==> src/rtl/pipe_chain_if.sv <==
// Valid/ready payload channel used on both sides of pipe_chain.
// master drives valid/data, slave drives ready.
interface pipe_chain_if #(
  parameter int unsigned WIDTH = 16
);
  logic             valid;
  logic [WIDTH-1:0] data;
  logic             ready;

  modport master (output valid, output data, input ready);
  modport slave  (input valid, input data, output ready);
endinterface

==> src/rtl/pipe_chain.sv <==
// Elastic chain of STAGES payload registers with per-stage flush and bubble collapse.
// Define PIPE_CHAIN_PERF_EN to add saturating perf_stall_cnt / perf_kill_cnt outputs.
module pipe_chain #(
  parameter int unsigned STAGES = 4,
  parameter int unsigned WIDTH  = 16
) (
  input  logic                        clk,
  input  logic                        reset_n,
  pipe_chain_if.slave                 in_bus,
  pipe_chain_if.master                out_bus,
  input  logic [STAGES-1:0]           flush_mask,
  output logic [$clog2(STAGES+1)-1:0] occupancy
`ifdef PIPE_CHAIN_PERF_EN
  ,
  output logic [15:0]                 perf_stall_cnt,
  output logic [15:0]                 perf_kill_cnt
`endif
);

  localparam int unsigned OCC_W = $clog2(STAGES + 1);

  logic [STAGES-1:0] v;
  logic [STAGES-1:0] v_nxt;
  logic [STAGES-1:0] adv;
  logic [STAGES:0]   rdy;
  logic [WIDTH-1:0]  d [STAGES];
  logic              load0;

  function automatic logic [OCC_W-1:0] popcount(input logic [STAGES-1:0] bits);
    logic [OCC_W-1:0] n;
    n = '0;
    for (int unsigned k = 0; k < STAGES; k++) begin
      n = n + OCC_W'(bits[k]);
    end
    return n;
  endfunction

  // Ready ripples from the output back to stage 0 through a scalar so the
  // chain never reads its own vector inside the block.
  always_comb begin
    logic r;
    r           = out_bus.ready;
    rdy         = '0;
    rdy[STAGES] = r;
    for (int unsigned i = 0; i < STAGES; i++) begin
      r                   = ~v[STAGES-1-i] | flush_mask[STAGES-1-i] | r;
      rdy[STAGES-1-i]     = r;
    end
  end

  always_comb begin
    adv      = v & ~flush_mask & rdy[STAGES:1];
    load0    = in_bus.valid & rdy[0];
    v_nxt    = '0;
    v_nxt[0] = load0 | (v[0] & ~adv[0] & ~flush_mask[0]);
    for (int unsigned k = 1; k < STAGES; k++) begin
      v_nxt[k] = adv[k-1] | (v[k] & ~adv[k] & ~flush_mask[k]);
    end
  end

  always_ff @(posedge clk or negedge reset_n) begin
    if (!reset_n) begin
      v         <= '0;
      occupancy <= '0;
      for (int unsigned k = 0; k < STAGES; k++) begin
        d[k] <= '0;
      end
    end else begin
      v         <= v_nxt;
      occupancy <= popcount(v_nxt);
      if (load0) begin
        d[0] <= in_bus.data;
      end
      for (int unsigned k = 1; k < STAGES; k++) begin
        if (adv[k-1]) begin
          d[k] <= d[k-1];
        end
      end
    end
  end

  assign in_bus.ready  = rdy[0];
  assign out_bus.valid = v[STAGES-1] & ~flush_mask[STAGES-1];
  assign out_bus.data  = d[STAGES-1];

`ifdef PIPE_CHAIN_PERF_EN
  logic [16:0] kill_sum;

  always_comb begin
    kill_sum = {1'b0, perf_kill_cnt} + 17'(popcount(v & flush_mask));
  end

  always_ff @(posedge clk or negedge reset_n) begin
    if (!reset_n) begin
      perf_stall_cnt <= '0;
      perf_kill_cnt  <= '0;
    end else begin
      if (in_bus.valid && !rdy[0] && (perf_stall_cnt != '1)) begin
        perf_stall_cnt <= perf_stall_cnt + 16'd1;
      end
      perf_kill_cnt <= kill_sum[16] ? '1 : kill_sum[15:0];
    end
  end
`endif

endmodule

==> src/flat_wrapper.sv <==
// flat-port wrapper written by rule: the top's interface ports become plain ports
module pipe_chain_flat 
#(
  parameter int unsigned STAGES = 4,
  parameter int unsigned WIDTH  = 16
)
  (clk, reset_n, flush_mask, occupancy, in_bus_valid, in_bus_data, in_bus_ready, out_bus_valid, out_bus_data, out_bus_ready);
  pipe_chain_if #(.WIDTH(WIDTH)) in_bus_i ();
  pipe_chain_if #(.WIDTH(WIDTH)) out_bus_i ();
  input  logic clk;
  input  logic reset_n;
  input  logic [STAGES-1:0] flush_mask;
  output logic [$clog2(STAGES+1)-1:0] occupancy;
  input wire logic [$bits(in_bus_i.valid)-1:0] in_bus_valid;
  input wire logic [$bits(in_bus_i.data)-1:0] in_bus_data;
  output wire logic [$bits(in_bus_i.ready)-1:0] in_bus_ready;
  output wire logic [$bits(out_bus_i.valid)-1:0] out_bus_valid;
  output wire logic [$bits(out_bus_i.data)-1:0] out_bus_data;
  input wire logic [$bits(out_bus_i.ready)-1:0] out_bus_ready;
  assign in_bus_i.valid = in_bus_valid;
  assign in_bus_i.data = in_bus_data;
  assign in_bus_ready = in_bus_i.ready;
  assign out_bus_valid = out_bus_i.valid;
  assign out_bus_data = out_bus_i.data;
  assign out_bus_i.ready = out_bus_ready;
  pipe_chain #(.STAGES(STAGES), .WIDTH(WIDTH)) u_core (.clk(clk), .reset_n(reset_n), .in_bus(in_bus_i), .out_bus(out_bus_i), .flush_mask(flush_mask), .occupancy(occupancy));
endmodule
==> config.mk <==
export PLATFORM = asap7
export DESIGN_NAME = pipe_chain_flat
export DESIGN_NICKNAME = d
export VERILOG_FILES = /design/src/rtl/pipe_chain_if.sv /design/src/rtl/pipe_chain.sv /design/src/flat_wrapper.sv
export SDC_FILE = /design/constraint.sdc
export NUM_CORES = 1
export LEC_CHECK = 0
export ABC_AREA = 1
export BUFFER_PORTS_ARGS = -buffer_cell BUFx2_ASAP7_75t_R
export CAP_MARGIN = 10
export CORE_MARGIN = 1.2
export CORE_UTILIZATION = 55
export CORNER = BC
export DETAILED_ROUTE_END_ITERATION = 10
export PLACE_DENSITY = 0.76
export SYNTH_ARGS = -nofsm -noshare
export SYNTH_HDL_FRONTEND = slang
export SYNTH_SLANG_ARGS = --single-unit
==> constraint.sdc <==
# times in ps, capacitances in fF
create_clock -name clk -period 300 [get_ports clk]
set_clock_uncertainty 10 [all_clocks]
set_input_delay 60 -clock clk [delete_from_list [all_inputs] [get_ports clk]]
set_output_delay 60 -clock clk [all_outputs]
set_load 2 [all_outputs]
; Yosys cells after proc, flatten, opt, wreduce, memory -nomap -nowiden
; Index checks and enable logic that the tools add are counted.
[op_classes]
addsub = 3
n_bitwise = 37
[op_table]
columns = operator, count
row1 = $not A1 Y1, 12
row2 = $or A1 B1 Y1, 12
row3 = $and A1 B1 Y1, 10
row4 = $and A4 B4 Y4, 2
row5 = $add A3 B1 Y3, 2
row6 = $not A4 Y4, 1
row7 = $add A1 B1 Y2, 1
[word_totals]
out_inout_bits = 21
wordCells = 46
inputBits = 24
register_bits = 71

; Longest topological paths before layout
; Gate-level depths: netlist of the first run.
[depth]
word_depth = 13
mapped_depth = 8
depth_no_buf = 8

; Worst setup path after synthesis of the first run
; OpenSTA, ideal clock, no wires.
[synth_path]
kind = input to register
from = input port flush_mask[0]
to = register u_core.occupancy[1]
arrival_ps = 206.2
cell_stages = 8
n_path_buf = 0
required_time_ps = 275.0
slack_ps = 68.8
setup_time_ps = 15.0
path_cell_list = NOR2x1 > INVx1 > NAND2x1 > XOR2x2 > FAx1 > INVx1 > OAI21x1 > NAND2x1
[synth_rtl]
columns = element, line
row1 = start: declaration, flat_wrapper.sv:12  ; input logic [STAGES-1:0] flush_mask;
row2 = $not A4 Y4, pipe_chain.sv:52  ; adv = v & ~flush_mask & rdy[STAGES:1];
row3 = $and A4 B4 Y4 (2 in a row), pipe_chain.sv:52
row4 = $or A1 B1 Y1, pipe_chain.sv:57  ; v_nxt[k] = adv[k-1] | (v[k] & ~adv[k] & ~flush_mask[k]);
row5 = named net u_core.v_nxt[1], pipe_chain.sv:23  ; logic [STAGES-1:0] v_nxt;
row6 = $add A1 B1 Y2, pipe_chain.sv:33  ; n = n + OCC_W'(bits[k]);
row7 = $add A3 B1 Y3 (2 in a row), pipe_chain.sv:33
row8 = end signal: assignment, pipe_chain.sv:70  ; occupancy <= popcount(v_nxt);
row9 = end: declaration, pipe_chain.sv:12  ; output logic [$clog2(STAGES+1)-1:0] occupancy
; The timed path passes the listed nets, and every way through them passes these cells.
; A chain may end at the register's enable or synchronous reset.

; Worst setup path in the final report of the first run
[layout_path]
from = register u_core.v[3]
to = output port in_bus_ready
[layout_via]
elab_chain_len = 6
[layout_rtl]
columns = element, line
row1 = start: declaration, pipe_chain.sv:22  ; logic [STAGES-1:0] v;
row2 = start signal: assignment, pipe_chain.sv:69  ; v <= v_nxt;
row3 = $not A1 Y1, pipe_chain.sv:46  ; r = ~v[STAGES-1-i] | flush_mask[STAGES-1-i] | r;
row4 = $or A1 B1 Y1 (5 in a row), pipe_chain.sv:46
row5 = end: declaration, flat_wrapper.sv:16  ; output wire logic [$bits(in_bus_i.ready)-1:0] in_bus_ready;
; Every way passes these cells.

==> results of run 1 <==
[cells in the final DEF, fill, tap and decap left out]
cell	instances
BUFx3	1
NAND2x1	51
AO21x2	1
XOR2x2	1
NOR2x1	34
INVx3	3
BUFx2	54
NAND3x1	1
AND3x1	1
INVx1	42
NAND2x2	4
AOI21x1	1
TIEHIx1	71
INVx4	2
FAx1	1
BUFx12	2
NAND3x2	1
NOR2x2	2
NOR3x2	2
BUFx6f	1
OAI21x1	2
OA21x2	17
DFFASRHQNx1	71
AO21x1	49
[final timing paths]
path	to	startpoint	depth (start not counted)
min in group asynchronous	u_core.out_bus.data[10]	reset_n	1
min	u_core.d[58]	in_bus_data[10]	3
max in group asynchronous	u_core.d[52]	reset_n	2
max	in_bus_ready	u_core.v[3]	5
min reg2reg	u_core.d[19]	u_core.d[35]	2
max reg2reg	u_core.occupancy[1]	u_core.v[3]	8
[cells by family (layout without fill, tap and decap cells)]
| logic type | after synthesis | in the layout | synth area share |
|---|---|---|---|
| other | 1 | 71 | 0.0009135 |
| and+or+nand+nor | 96 | 96 | 0.1970 |
| buffers and inverters | 73 | 105 | 0.09714 |
| adders and majority gates | 1 | 1 | 0.004263 |
| AOI/OAI and AO/OA | 70 | 70 | 0.1352 |
| DFF | 71 | 71 | 0.5621 |
| xor gates and xnor gates | 1 | 1 | 0.003350 |
[power groups by stage]
stage	registers (mW)	clock network (mW)	logic, mW
after CTS	0.402	0.226	0.191
after detailed placement	0.411	0	0.190
after floorplan	0.408	0	0.165
final	0.401	0.223	0.188
after global placement	0.410	0	0.188
after global routing	0.404	0.238	0.201
[per-stage QoR]
step	area [um2]	worst slack, ps	instances	hold slack, ps
2_1_floorplan	50.94	68.85	383	33.10
3_3_place_gp	53.63	52.77	467	37.61
3_5_place_dp	53.63	47.25	467	37.55
4_1_cts	55.14	22.31	483	12.61
5_1_grt	55.14	12.87	483	9.534
6_report	55.14	24.08	483	14.39
[state kept, by name, indices dropped and copies added (netlist names)]
| register | count |
|---|---|
| u_core.d | 48 |
| u_core.v | 4 |
| u_core.occupancy | 3 |
| u_core.out_bus.data | 16 |
[critical path, cell delays in order, from the launching register on]
cell,delay (ps)
DFFASRHQNx1,59
NOR2x2,17
NAND2x2,16
NOR3x2,14
NAND2x2,25
BUFx2,23
[synth_stat cells]
| cell type | instances | area [um2] |
|---|---|---|
| BUFx3 | 4 | 0.3499 |
| DFFASRHQNx1 | 71 | 26.91 |
| AND3x1 | 1 | 0.08748 |
| NAND2x1 | 51 | 4.461 |
| XOR2x2 | 1 | 0.1604 |
| NOR3x2 | 2 | 0.5832 |
| AOI21x1 | 1 | 0.1166 |
| OAI21x1 | 2 | 0.2333 |
| NAND3x1 | 1 | 0.1604 |
| TIEHIx1 | 1 | 0.04374 |
| BUFx4f | 1 | 0.1166 |
| INVx3 | 1 | 0.07290 |
| NAND3x2 | 1 | 0.2916 |
| OA21x2 | 17 | 1.735 |
| BUFx6f | 1 | 0.1458 |
| AO21x2 | 1 | 0.1021 |
| INVx1 | 42 | 1.837 |
| NOR2x2 | 2 | 0.2916 |
| BUFx12f | 2 | 0.5249 |
| NOR2x1 | 34 | 2.974 |
| NAND2x2 | 4 | 0.5832 |
| FAx1 | 1 | 0.2041 |
| BUFx2 | 22 | 1.604 |
| AO21x1 | 49 | 4.287 |
[per-layer routing]
layer | global-route usage | wire, um | up-vias
M2 | 0.1388 | 241 | 1320
M1 | - | - | 1061
M6 | 0 | 0 | 0
M3 | 0.1012 | 253 | 118
M5 | 0.03386 | 29 | 0
M4 | 0.02224 | 64 | 27
M7 | 0 | 0 | -
[final cells by class]
cell class	instances	area share
sequential	71	0.4881
multi-input combinational	168	0.2951
timing repair buffer	46	0.06240
tie	71	0.05632
tap	68	0.03596
inverter	43	0.03464
clock buffer	12	0.02168
clock inverter	4	0.005817
==> summary.txt, run 1 <==
Outcome
  – Status: complete, no violations

Pwr
  – Sw Ratio: 0.3151
  – Power density over the cells: approximately 15000 nW/um2
  – P_leak: ~22 nW
  – Combinational Power Share: 0.232
  – Internal Power: roughly 0.56 mW
  – Psw: 0.2560 mW
  – Clk pwr share: 0.274
  – Seq pwr share: 0.494
  – Tot Pwr: 0.8124 mW
  – Peak supply drop: ~0.0038 V

Drt
  – Final ANT Viol Nets: 0
  – Vias per std cell: 5.230
  – Total wire length: 588 um
  – DR WL/cell: 1.217 um
  – DRC violation total after the first TritonRoute iteration: 60
  – Remaining DRCs: 0
  – Vias: 2526
  – Total iterations of the first detailed-routing run: 3

Final layout
  – Final-layout fill cell count: 485
  – Diode count: 0
  – Fin util: 0.6467
  – Seq. cell area: 26.91 um2
  – Nets@finish: 435
  – Share of cells above drive strength 1: 0.2193
  – Multi-input gate area: approximately 16 um2
  – P&R area growth vs syn: 15.16%

Floorplanning
  – Die area: 137.6 um2
  – Core Footprint: 85.26 um2
  – Initial Utilization: 0.5616
  – Die H: 11.73 um
  – Ports: 45
  – Die Wd: 11.73 um
  – # rows: 34

CTS
  – Root buffer cell: BUFx2
  – Cts bufs inserted: 9
  – H-tree levels: 3
  – # hold bufs at CTS: 0
  – CTS tree: done
  – Worst-Skew Late Latency: between 40 and 50 ps
  – Post_cts resized: 0
  – Clock Path Buffers: 2
  – Post-CTS Setup Inserts: 0
  – Clock sink count: 71
  – Clk pin slew, worst setup/hold paths: 27 ps

Job
  – Max_cap viols: 0

Worst setup path
  – Flop-to-flop setup slack: between 60 and 70 ps
  – Critical Path AT: around 200 ps
  – WS Path Type: reg2out
  – Startpoint types: register
  – WP data required: 230 ps
  – CP max FO: 17
  – Critical path endpoint category: primary output

Global routing
  – Largest net degree at the start of global routing: 41
  – Vias in the first global route: 2405
  – Gr ovfl total: 0
  – Total Routing Usage GR: 0.05917
  – First-pass GRT wire length: 1036 um

Timing
  – Max Fclk: about 3.6 GHz
  – Setup TNS: 0 ps
  – Fin crit period: 275.9 ps
  – Worst slew margin: 0.6014
  – Max Slew Vio Count: 0
  – Unrepaired setup endpoints after global routing: no
  – Hold Fails Final Rpt: 0
  – Tcrit/Tclk final: 0.9197
  – Setup violations, final: 0
  – Worst slew pin tran: 127.5 ps

Synthesis
  – Post-synthesis sequential area ratio: 0.5621
  – #FFs+latches synth: 71
  – Warnings, synthesis: 1
  – Synth unique cells: 24
  – Post-synthesis cell area: around 48 um2
  – Cell count after synthesis: 313
  – Avg Cell Area, Syn: 0.1530 um2

Place
  – Placer Congestion: 0.5400
  – HPWL Detailed: 449.3 um
  – PortBufs: 44

Min path
  – Hold crit path type: in2reg
Note: power is estimated with default switching activity, not from simulation.
==> run 2, diff against run 1 <==
--- a/config.mk
+++ b/config.mk
@@ -13,6 +13,7 @@
 export CORNER = BC
 export DETAILED_ROUTE_END_ITERATION = 10
 export PLACE_DENSITY = 0.76
+export RECOVER_POWER = 25
 export SYNTH_ARGS = -nofsm -noshare
 export SYNTH_HDL_FRONTEND = slang
 export SYNTH_SLANG_ARGS = --single-unit
==> summary.txt, run 2 (synthesis gave the netlist of run 1 again) <==
Outcome
  – Status: complete, no violations (unchanged)

Timing
  – Final setup margin: 24.09 ps (was 24.08 ps)
  – Max Fclk: 3.624 GHz (about the same)
  – Setup violations, final: 0 (unchanged)
  – Worst slew pin tran: 125.7 ps (was 127.5 ps)
  – Worst slew margin: 0.6072 (was 0.6014)
  – Max Slew Vio Count: 0 (unchanged)
  – Unrepaired setup endpoints after global routing: no (unchanged)
  – Tcrit/Tclk final: 0.9197 (about the same)
  – Fin crit period: 275.9 ps (about the same)
  – Setup TNS: 0 ps (unchanged)
  – Hold Fails Final Rpt: 0 (unchanged)

Drt
  – Total iterations of the first detailed-routing run: 3 (unchanged)
  – Remaining DRCs: 0 (unchanged)
  – Vias per std cell: 5.230 (unchanged)
  – Vias: 2526 (unchanged)
  – DRC violation total after the first TritonRoute iteration: 60 (unchanged)
  – Final ANT Viol Nets: 0 (unchanged)
  – DR WL/cell: 1.217 um (unchanged)
  – Total wire length: 588 um (unchanged)

Worst setup path
  – Critical Path Source: u_core.v[3] (unchanged)
  – Worst-case reg-to-reg path depth: 8 (unchanged)
  – CP max FO: 17 (unchanged)
  – Critical path endpoint category: primary output (unchanged)
  – WS Path Type: reg2out (unchanged)
  – Startpoint types: register (unchanged)
  – Critical Path AT: 206 ps (about the same)
  – WP data required: 230 ps (about the same)
  – Worst R2R Start: u_core.v[3] (unchanged)

Place
  – PortBufs: 44 (unchanged)
  – HPWL Detailed: 449.3 um (unchanged)
  – Placed cells: 467 (unchanged)
  – DP Worst Slack: 47.25 ps (unchanged)
  – Placer Congestion: 0.5400 (unchanged)

Final layout
  – Diode count: 0 (unchanged)
  – Fin cells: 483 (unchanged)
  – Most flop-heavy register: u_core.d (unchanged)
  – Share of cells above drive strength 1: 0.2193 (unchanged)
  – Final-layout fill cell count: 486 (was 485)
  – Commonest non-fill, non-tap cells in the layout: DFFASRHQNx1 (71), TIEHIx1 (71), BUFx2 (55) (was DFFASRHQNx1 (71), TIEHIx1 (71), BUFx2 (54))
  – Nets@finish: 435 (unchanged)
  – Max FFs per register: 48 (unchanged)
  – P&R area growth vs syn: 15.01% (was 15.16%)

Global routing
  – Vias in the first global route: 2405 (unchanged)
  – Total Routing Usage GR: 0.05917 (unchanged)
  – Gr ovfl total: 0 (unchanged)
  – Largest net degree at the start of global routing: 41 (unchanged)
  – First-pass GRT wire length: 1036 um (unchanged)

Floorplanning
  – Ports: 45 (unchanged)
  – Die H: 11.73 um (unchanged)
  – Die area: 137.6 um2 (unchanged)
  – Die Wd: 11.73 um (unchanged)
  – Core Footprint: 85.26 um2 (unchanged)
  – # rows: 34 (unchanged)
  – Initial Utilization: 0.5616 (unchanged)

Pwr
  – Combinational Power Share: 0.231 (was 0.232)
  – Clk pwr share: 0.275 (was 0.274)
  – Internal Power: 0.5560 mW (was 0.5564 mW)
  – Sw Ratio: 0.3152 (was 0.3151)
  – P_leak: 22.27 nW (was 22.36 nW)
  – Peak supply drop: 0.003771 V (about the same)
  – Seq pwr share: 0.494 (about the same)
  – Power density over the cells: 14750 nW/um2 (was 14730 nW/um2)
  – Psw: 0.2559 mW (was 0.2560 mW)

CTS
  – H-tree levels: 3 (unchanged)
  – Root buffer cell: BUFx2 (unchanged)
  – Clock sink count: 71 (unchanged)
  – Post-CTS Setup Inserts: 0 (unchanged)
  – # hold bufs at CTS: 0 (unchanged)
  – Clk pin slew, worst setup/hold paths: 27 ps (about the same)
  – Clock Path Buffers: 2 (unchanged)
  – Worst-Skew Late Latency: 46 ps (about the same)
  – Post_cts resized: 0 (unchanged)
  – CTS tree: done (unchanged)
  – Cts bufs inserted: 9 (unchanged)

Min path
  – Hold crit path type: in2reg (unchanged)
  – Hold depth: 3 (unchanged)
  – Hold path start: in_bus_data[10] (unchanged)

Job
  – Max_cap viols: 0 (unchanged)
run 2: final cells by class:
class | count | area [um2] | area share
Timing Repair Buffer | 46 | 3.368 | 0.06116
Clock buffer | 12 | 1.196 | 0.02171
Clock inverter | 4 | 0.3208 | 0.005825
Tap cell | 68 | 1.983 | 0.03601
Tie cell | 71 | 3.106 | 0.05639
Multi-Input combinational cell | 168 | 16.27 | 0.2955
Sequential cell | 71 | 26.91 | 0.4887
Inverter | 43 | 1.910 | 0.03468
run 2: stage by stage:
step | hold WS (ps) | power (mW) | util | area, um2
floorplan | 33.10 | 0.5734 | - | 50.94
global placement | 37.61 | 0.5972 | 0.6289 | 53.63
detailed placement | 37.55 | 0.6008 | 0.6289 | 53.63
CTS | 12.61 | 0.8182 | 0.6467 | 55.14
global route | 9.534 | 0.8428 | 0.6459 | 55.07
finish | 14.39 | 0.8120 | 0.6459 | 55.07
run 2: final timing paths:
check                                     endpoint  slack (ps)
max reg2reg                    u_core.occupancy[1]          69
min reg2reg                           u_core.d[19]          35
max                                   in_bus_ready          24
min in group asynchronous  u_core.out_bus.data[10]          21
min                                   u_core.d[58]          14
max in group asynchronous             u_core.d[52]         161
run 2: worst max-delay path: stages (launching register included):
cell and delay, ps:
DFFASRHQNx1 59, NOR2x2 17, NAND2x2 16, NOR3x2 14
NAND2x2 25, BUFx2 23
run 2: power by group through the flow:
stage	sequential, mW	clock (mW)	combinational (mW)
3_5_place_dp	0.411	0	0.190
4_1_cts	0.402	0.226	0.191
3_3_place_gp	0.410	0	0.188
5_1_grt	0.404	0.238	0.200
6_report	0.401	0.223	0.188
2_1_floorplan	0.408	0	0.165
run 2: routing by layer:
layer	track usage	vias to the layer above	routed length [um]
M7	0	-	0
M6	0	0	0
M5	0.03386	0	29
M4	0.02224	27	63
M3	0.1012	116	253
M2	0.1388	1322	242
M1	-	1061	-
==> run 3, diff against run 2 <==
--- a/config.mk
+++ b/config.mk
@@ -8,11 +8,11 @@
 export ABC_AREA = 1
 export BUFFER_PORTS_ARGS = -buffer_cell BUFx2_ASAP7_75t_R
 export CAP_MARGIN = 10
-export CORE_MARGIN = 1.2
-export CORE_UTILIZATION = 55
+export CORE_MARGIN = 0.75
+export CORE_UTILIZATION = 45
 export CORNER = BC
 export DETAILED_ROUTE_END_ITERATION = 10
-export PLACE_DENSITY = 0.76
+export PLACE_DENSITY = 0.64
 export RECOVER_POWER = 25
 export SYNTH_ARGS = -nofsm -noshare
 export SYNTH_HDL_FRONTEND = slang
==> summary.txt, run 3 (synthesis gave the netlist of run 1 again) <==
Outcome
  – Status: complete, no violations (unchanged)

Pwr
  – P_leak: 22.52 nW (was 22.27 nW)
  – Power density over the cells: 14560 nW/um2 (was 14750 nW/um2)
  – Peak supply drop: 0.005213 V (was 0.003771 V)

Drt
  – Total iterations of the first detailed-routing run: 2 (was 3)
  – DR WL/cell: 1.226 um (was 1.217 um)
  – Total wire length: 596 um (was 588 um)
  – Vias: 2550 (was 2526)
  – DRC violation total after the first TritonRoute iteration: 40 (was 60)
  – Vias per std cell: 5.247 (was 5.230)
  – Final ANT Viol Nets: 0 (unchanged)
  – Remaining DRCs: 0 (unchanged)

Worst setup path
  – CP max FO: 3 (was 17)
  – Critical path endpoint category: primary output (unchanged)
  – CP max-delay cell: DFFASRHQNx1 (unchanged)
  – Critical path, cell by cell: NOR2x2, NAND2x2, NOR3x2, NAND2x2, BUFx2 (unchanged)
  – WS Path Type: reg2out (unchanged)
  – Worst path most repeated cell: NAND2x2 (unchanged)
  – CP peak stage delay: 59 ps (about the same)
  – WP data required: 230 ps (about the same)
  – Critical Path AT: 184 ps (was 206 ps)
  – Startpoint types: register (unchanged)

Timing
  – Hold Fails Final Rpt: 0 (unchanged)
  – Max Slew Vio Count: 0 (unchanged)
  – Tcrit/Tclk final: 0.8466 (was 0.9197)
  – Hold Slack: 16.76 ps (was 14.39 ps)
  – Worst slew margin: 0.2497 (was 0.6072)
  – Setup violations, final: 0 (unchanged)
  – Worst slew pin tran: 240.1 ps (was 125.7 ps)
  – Unrepaired setup endpoints after global routing: no (unchanged)
  – Max Fclk: 3.937 GHz (was 3.624 GHz)
  – Fin crit period: 254.0 ps (was 275.9 ps)
  – Setup TNS: 0 ps (unchanged)

Final layout
  – Nets@finish: 436 (was 435)
  – Design Area, Final: 55.23 um2 (was 55.07 um2)
  – Share of cells above drive strength 1: 0.2136 (was 0.2193)
  – Commonest non-fill, non-tap cells in the layout: DFFASRHQNx1 (71), TIEHIx1 (71), BUFx2 (54) (was DFFASRHQNx1 (71), TIEHIx1 (71), BUFx2 (55))
  – Max FFs per register: 48 (unchanged)
  – Diode count: 0 (unchanged)
  – Most flop-heavy register: u_core.d (unchanged)
  – P&R area growth vs syn: 15.35% (was 15.01%)
  – Fin cells: 486 (was 483)

Min path
  – Hold crit path type: in2reg (unchanged)

Floorplanning
  – # rows: 37 (was 34)
  – Die Wd: 11.82 um (was 11.73 um)
  – Ports: 45 (unchanged)
  – Initial Utilization: 0.4671 (was 0.5616)
  – Die area: 139.6 um2 (was 137.6 um2)
  – Core Footprint: 102.5 um2 (was 85.26 um2)
  – Die H: 11.82 um (was 11.73 um)

CTS
  – Cts bufs inserted: 9 (unchanged)
  – CTS tree: done (unchanged)
  – Worst-Skew Late Latency: 44 ps (was 46 ps)
  – # hold bufs at CTS: 0 (unchanged)
  – Root buffer cell: BUFx2 (unchanged)
  – Post_cts resized: 0 (unchanged)
  – Clk pin slew, worst setup/hold paths: 23 ps (was 27 ps)
  – Clock Path Buffers: 2 (unchanged)
  – H-tree levels: 3 (unchanged)
  – Clock sink count: 71 (unchanged)
  – Post-CTS Setup Inserts: 0 (unchanged)

Global routing
  – Largest net degree at the start of global routing: 72 (was 41)
  – Total Routing Usage GR: 0.05780 (was 0.05917)
  – Vias in the first global route: 2345 (was 2405)
  – First-pass GRT wire length: 1028 um (was 1036 um)
  – Gr ovfl total: 0 (unchanged)

Place
  – Placed cells: 474 (was 467)
  – PortBufs: 44 (unchanged)
  – HPWL Detailed: 442.9 um (was 449.3 um)
  – DP Area: 53.95 um2 (was 53.63 um2)
  – Placer Congestion: 0.5242 (was 0.5400)

Job
  – Max_cap viols: 0 (unchanged)
run 3: final timing paths:
kind                            depth (start not counted)  slack (ps)            from                   to
worst max register to register                          8          68     u_core.v[3]  u_core.occupancy[1]
worst min-delay path                                    3          17  in_bus_data[0]         u_core.d[48]
worst min register to register                          2          36    u_core.d[43]         u_core.d[27]
max in group asynchronous                               2         171         reset_n         u_core.d[38]
min in group asynchronous                               2          54         reset_n         u_core.d[49]
worst max-delay path                                    5          46     u_core.v[3]         in_bus_ready
run 3: metrics by stage:
stage / setup WS, ps / total power [mW] / util
final: 46.01 / 0.8043 / 0.5388
after global routing: 35.80 / 0.8332 / 0.5388
after CTS: 43.40 / 0.8106 / 0.5395
after detailed placement: 46.27 / 0.6003 / 0.5263
after global placement: 52.07 / 0.5977 / 0.5263
after floorplan: 68.85 / 0.5734 / -
run 3: cell type report:
| class | instances | area (um2) |
|---|---|---|
| fillers | 597 | 47.27 |
| flip-flops and latches | 71 | 26.91 |
| multi-input cells | 168 | 16.27 |
| repair buffers | 47 | 3.514 |
| tie cells | 71 | 3.106 |
| well taps | 74 | 2.158 |
| inverters | 43 | 1.910 |
| clock buffers | 12 | 1.356 |
run 3: report_power, final:
| group | switching [mW] | internal [mW] |
|---|---|---|
| clock network | 0.108 | 0.107 |
| logic | 0.0983 | 0.0889 |
| registers | 0.0306 | 0.371 |
| total | 0.237 | 0.567 |
run 3: worst max-delay path: cells and delay by family (launching register included):
kind,cells,cell delay [ps]
simple gates,4,60
flops,1,59
buf+inv,1,18
run 3: routing by layer:
layer,track usage,share of wire,wire length [um],up-vias
M6,0,0,0,0
M5,0.02774,0.037,22,0
M3,0.1001,0.43,258,106
M4,0.02094,0.081,48,26
M2,0.1413,0.45,268,1358
M7,0,0,0,-
M1,-,-,-,1060
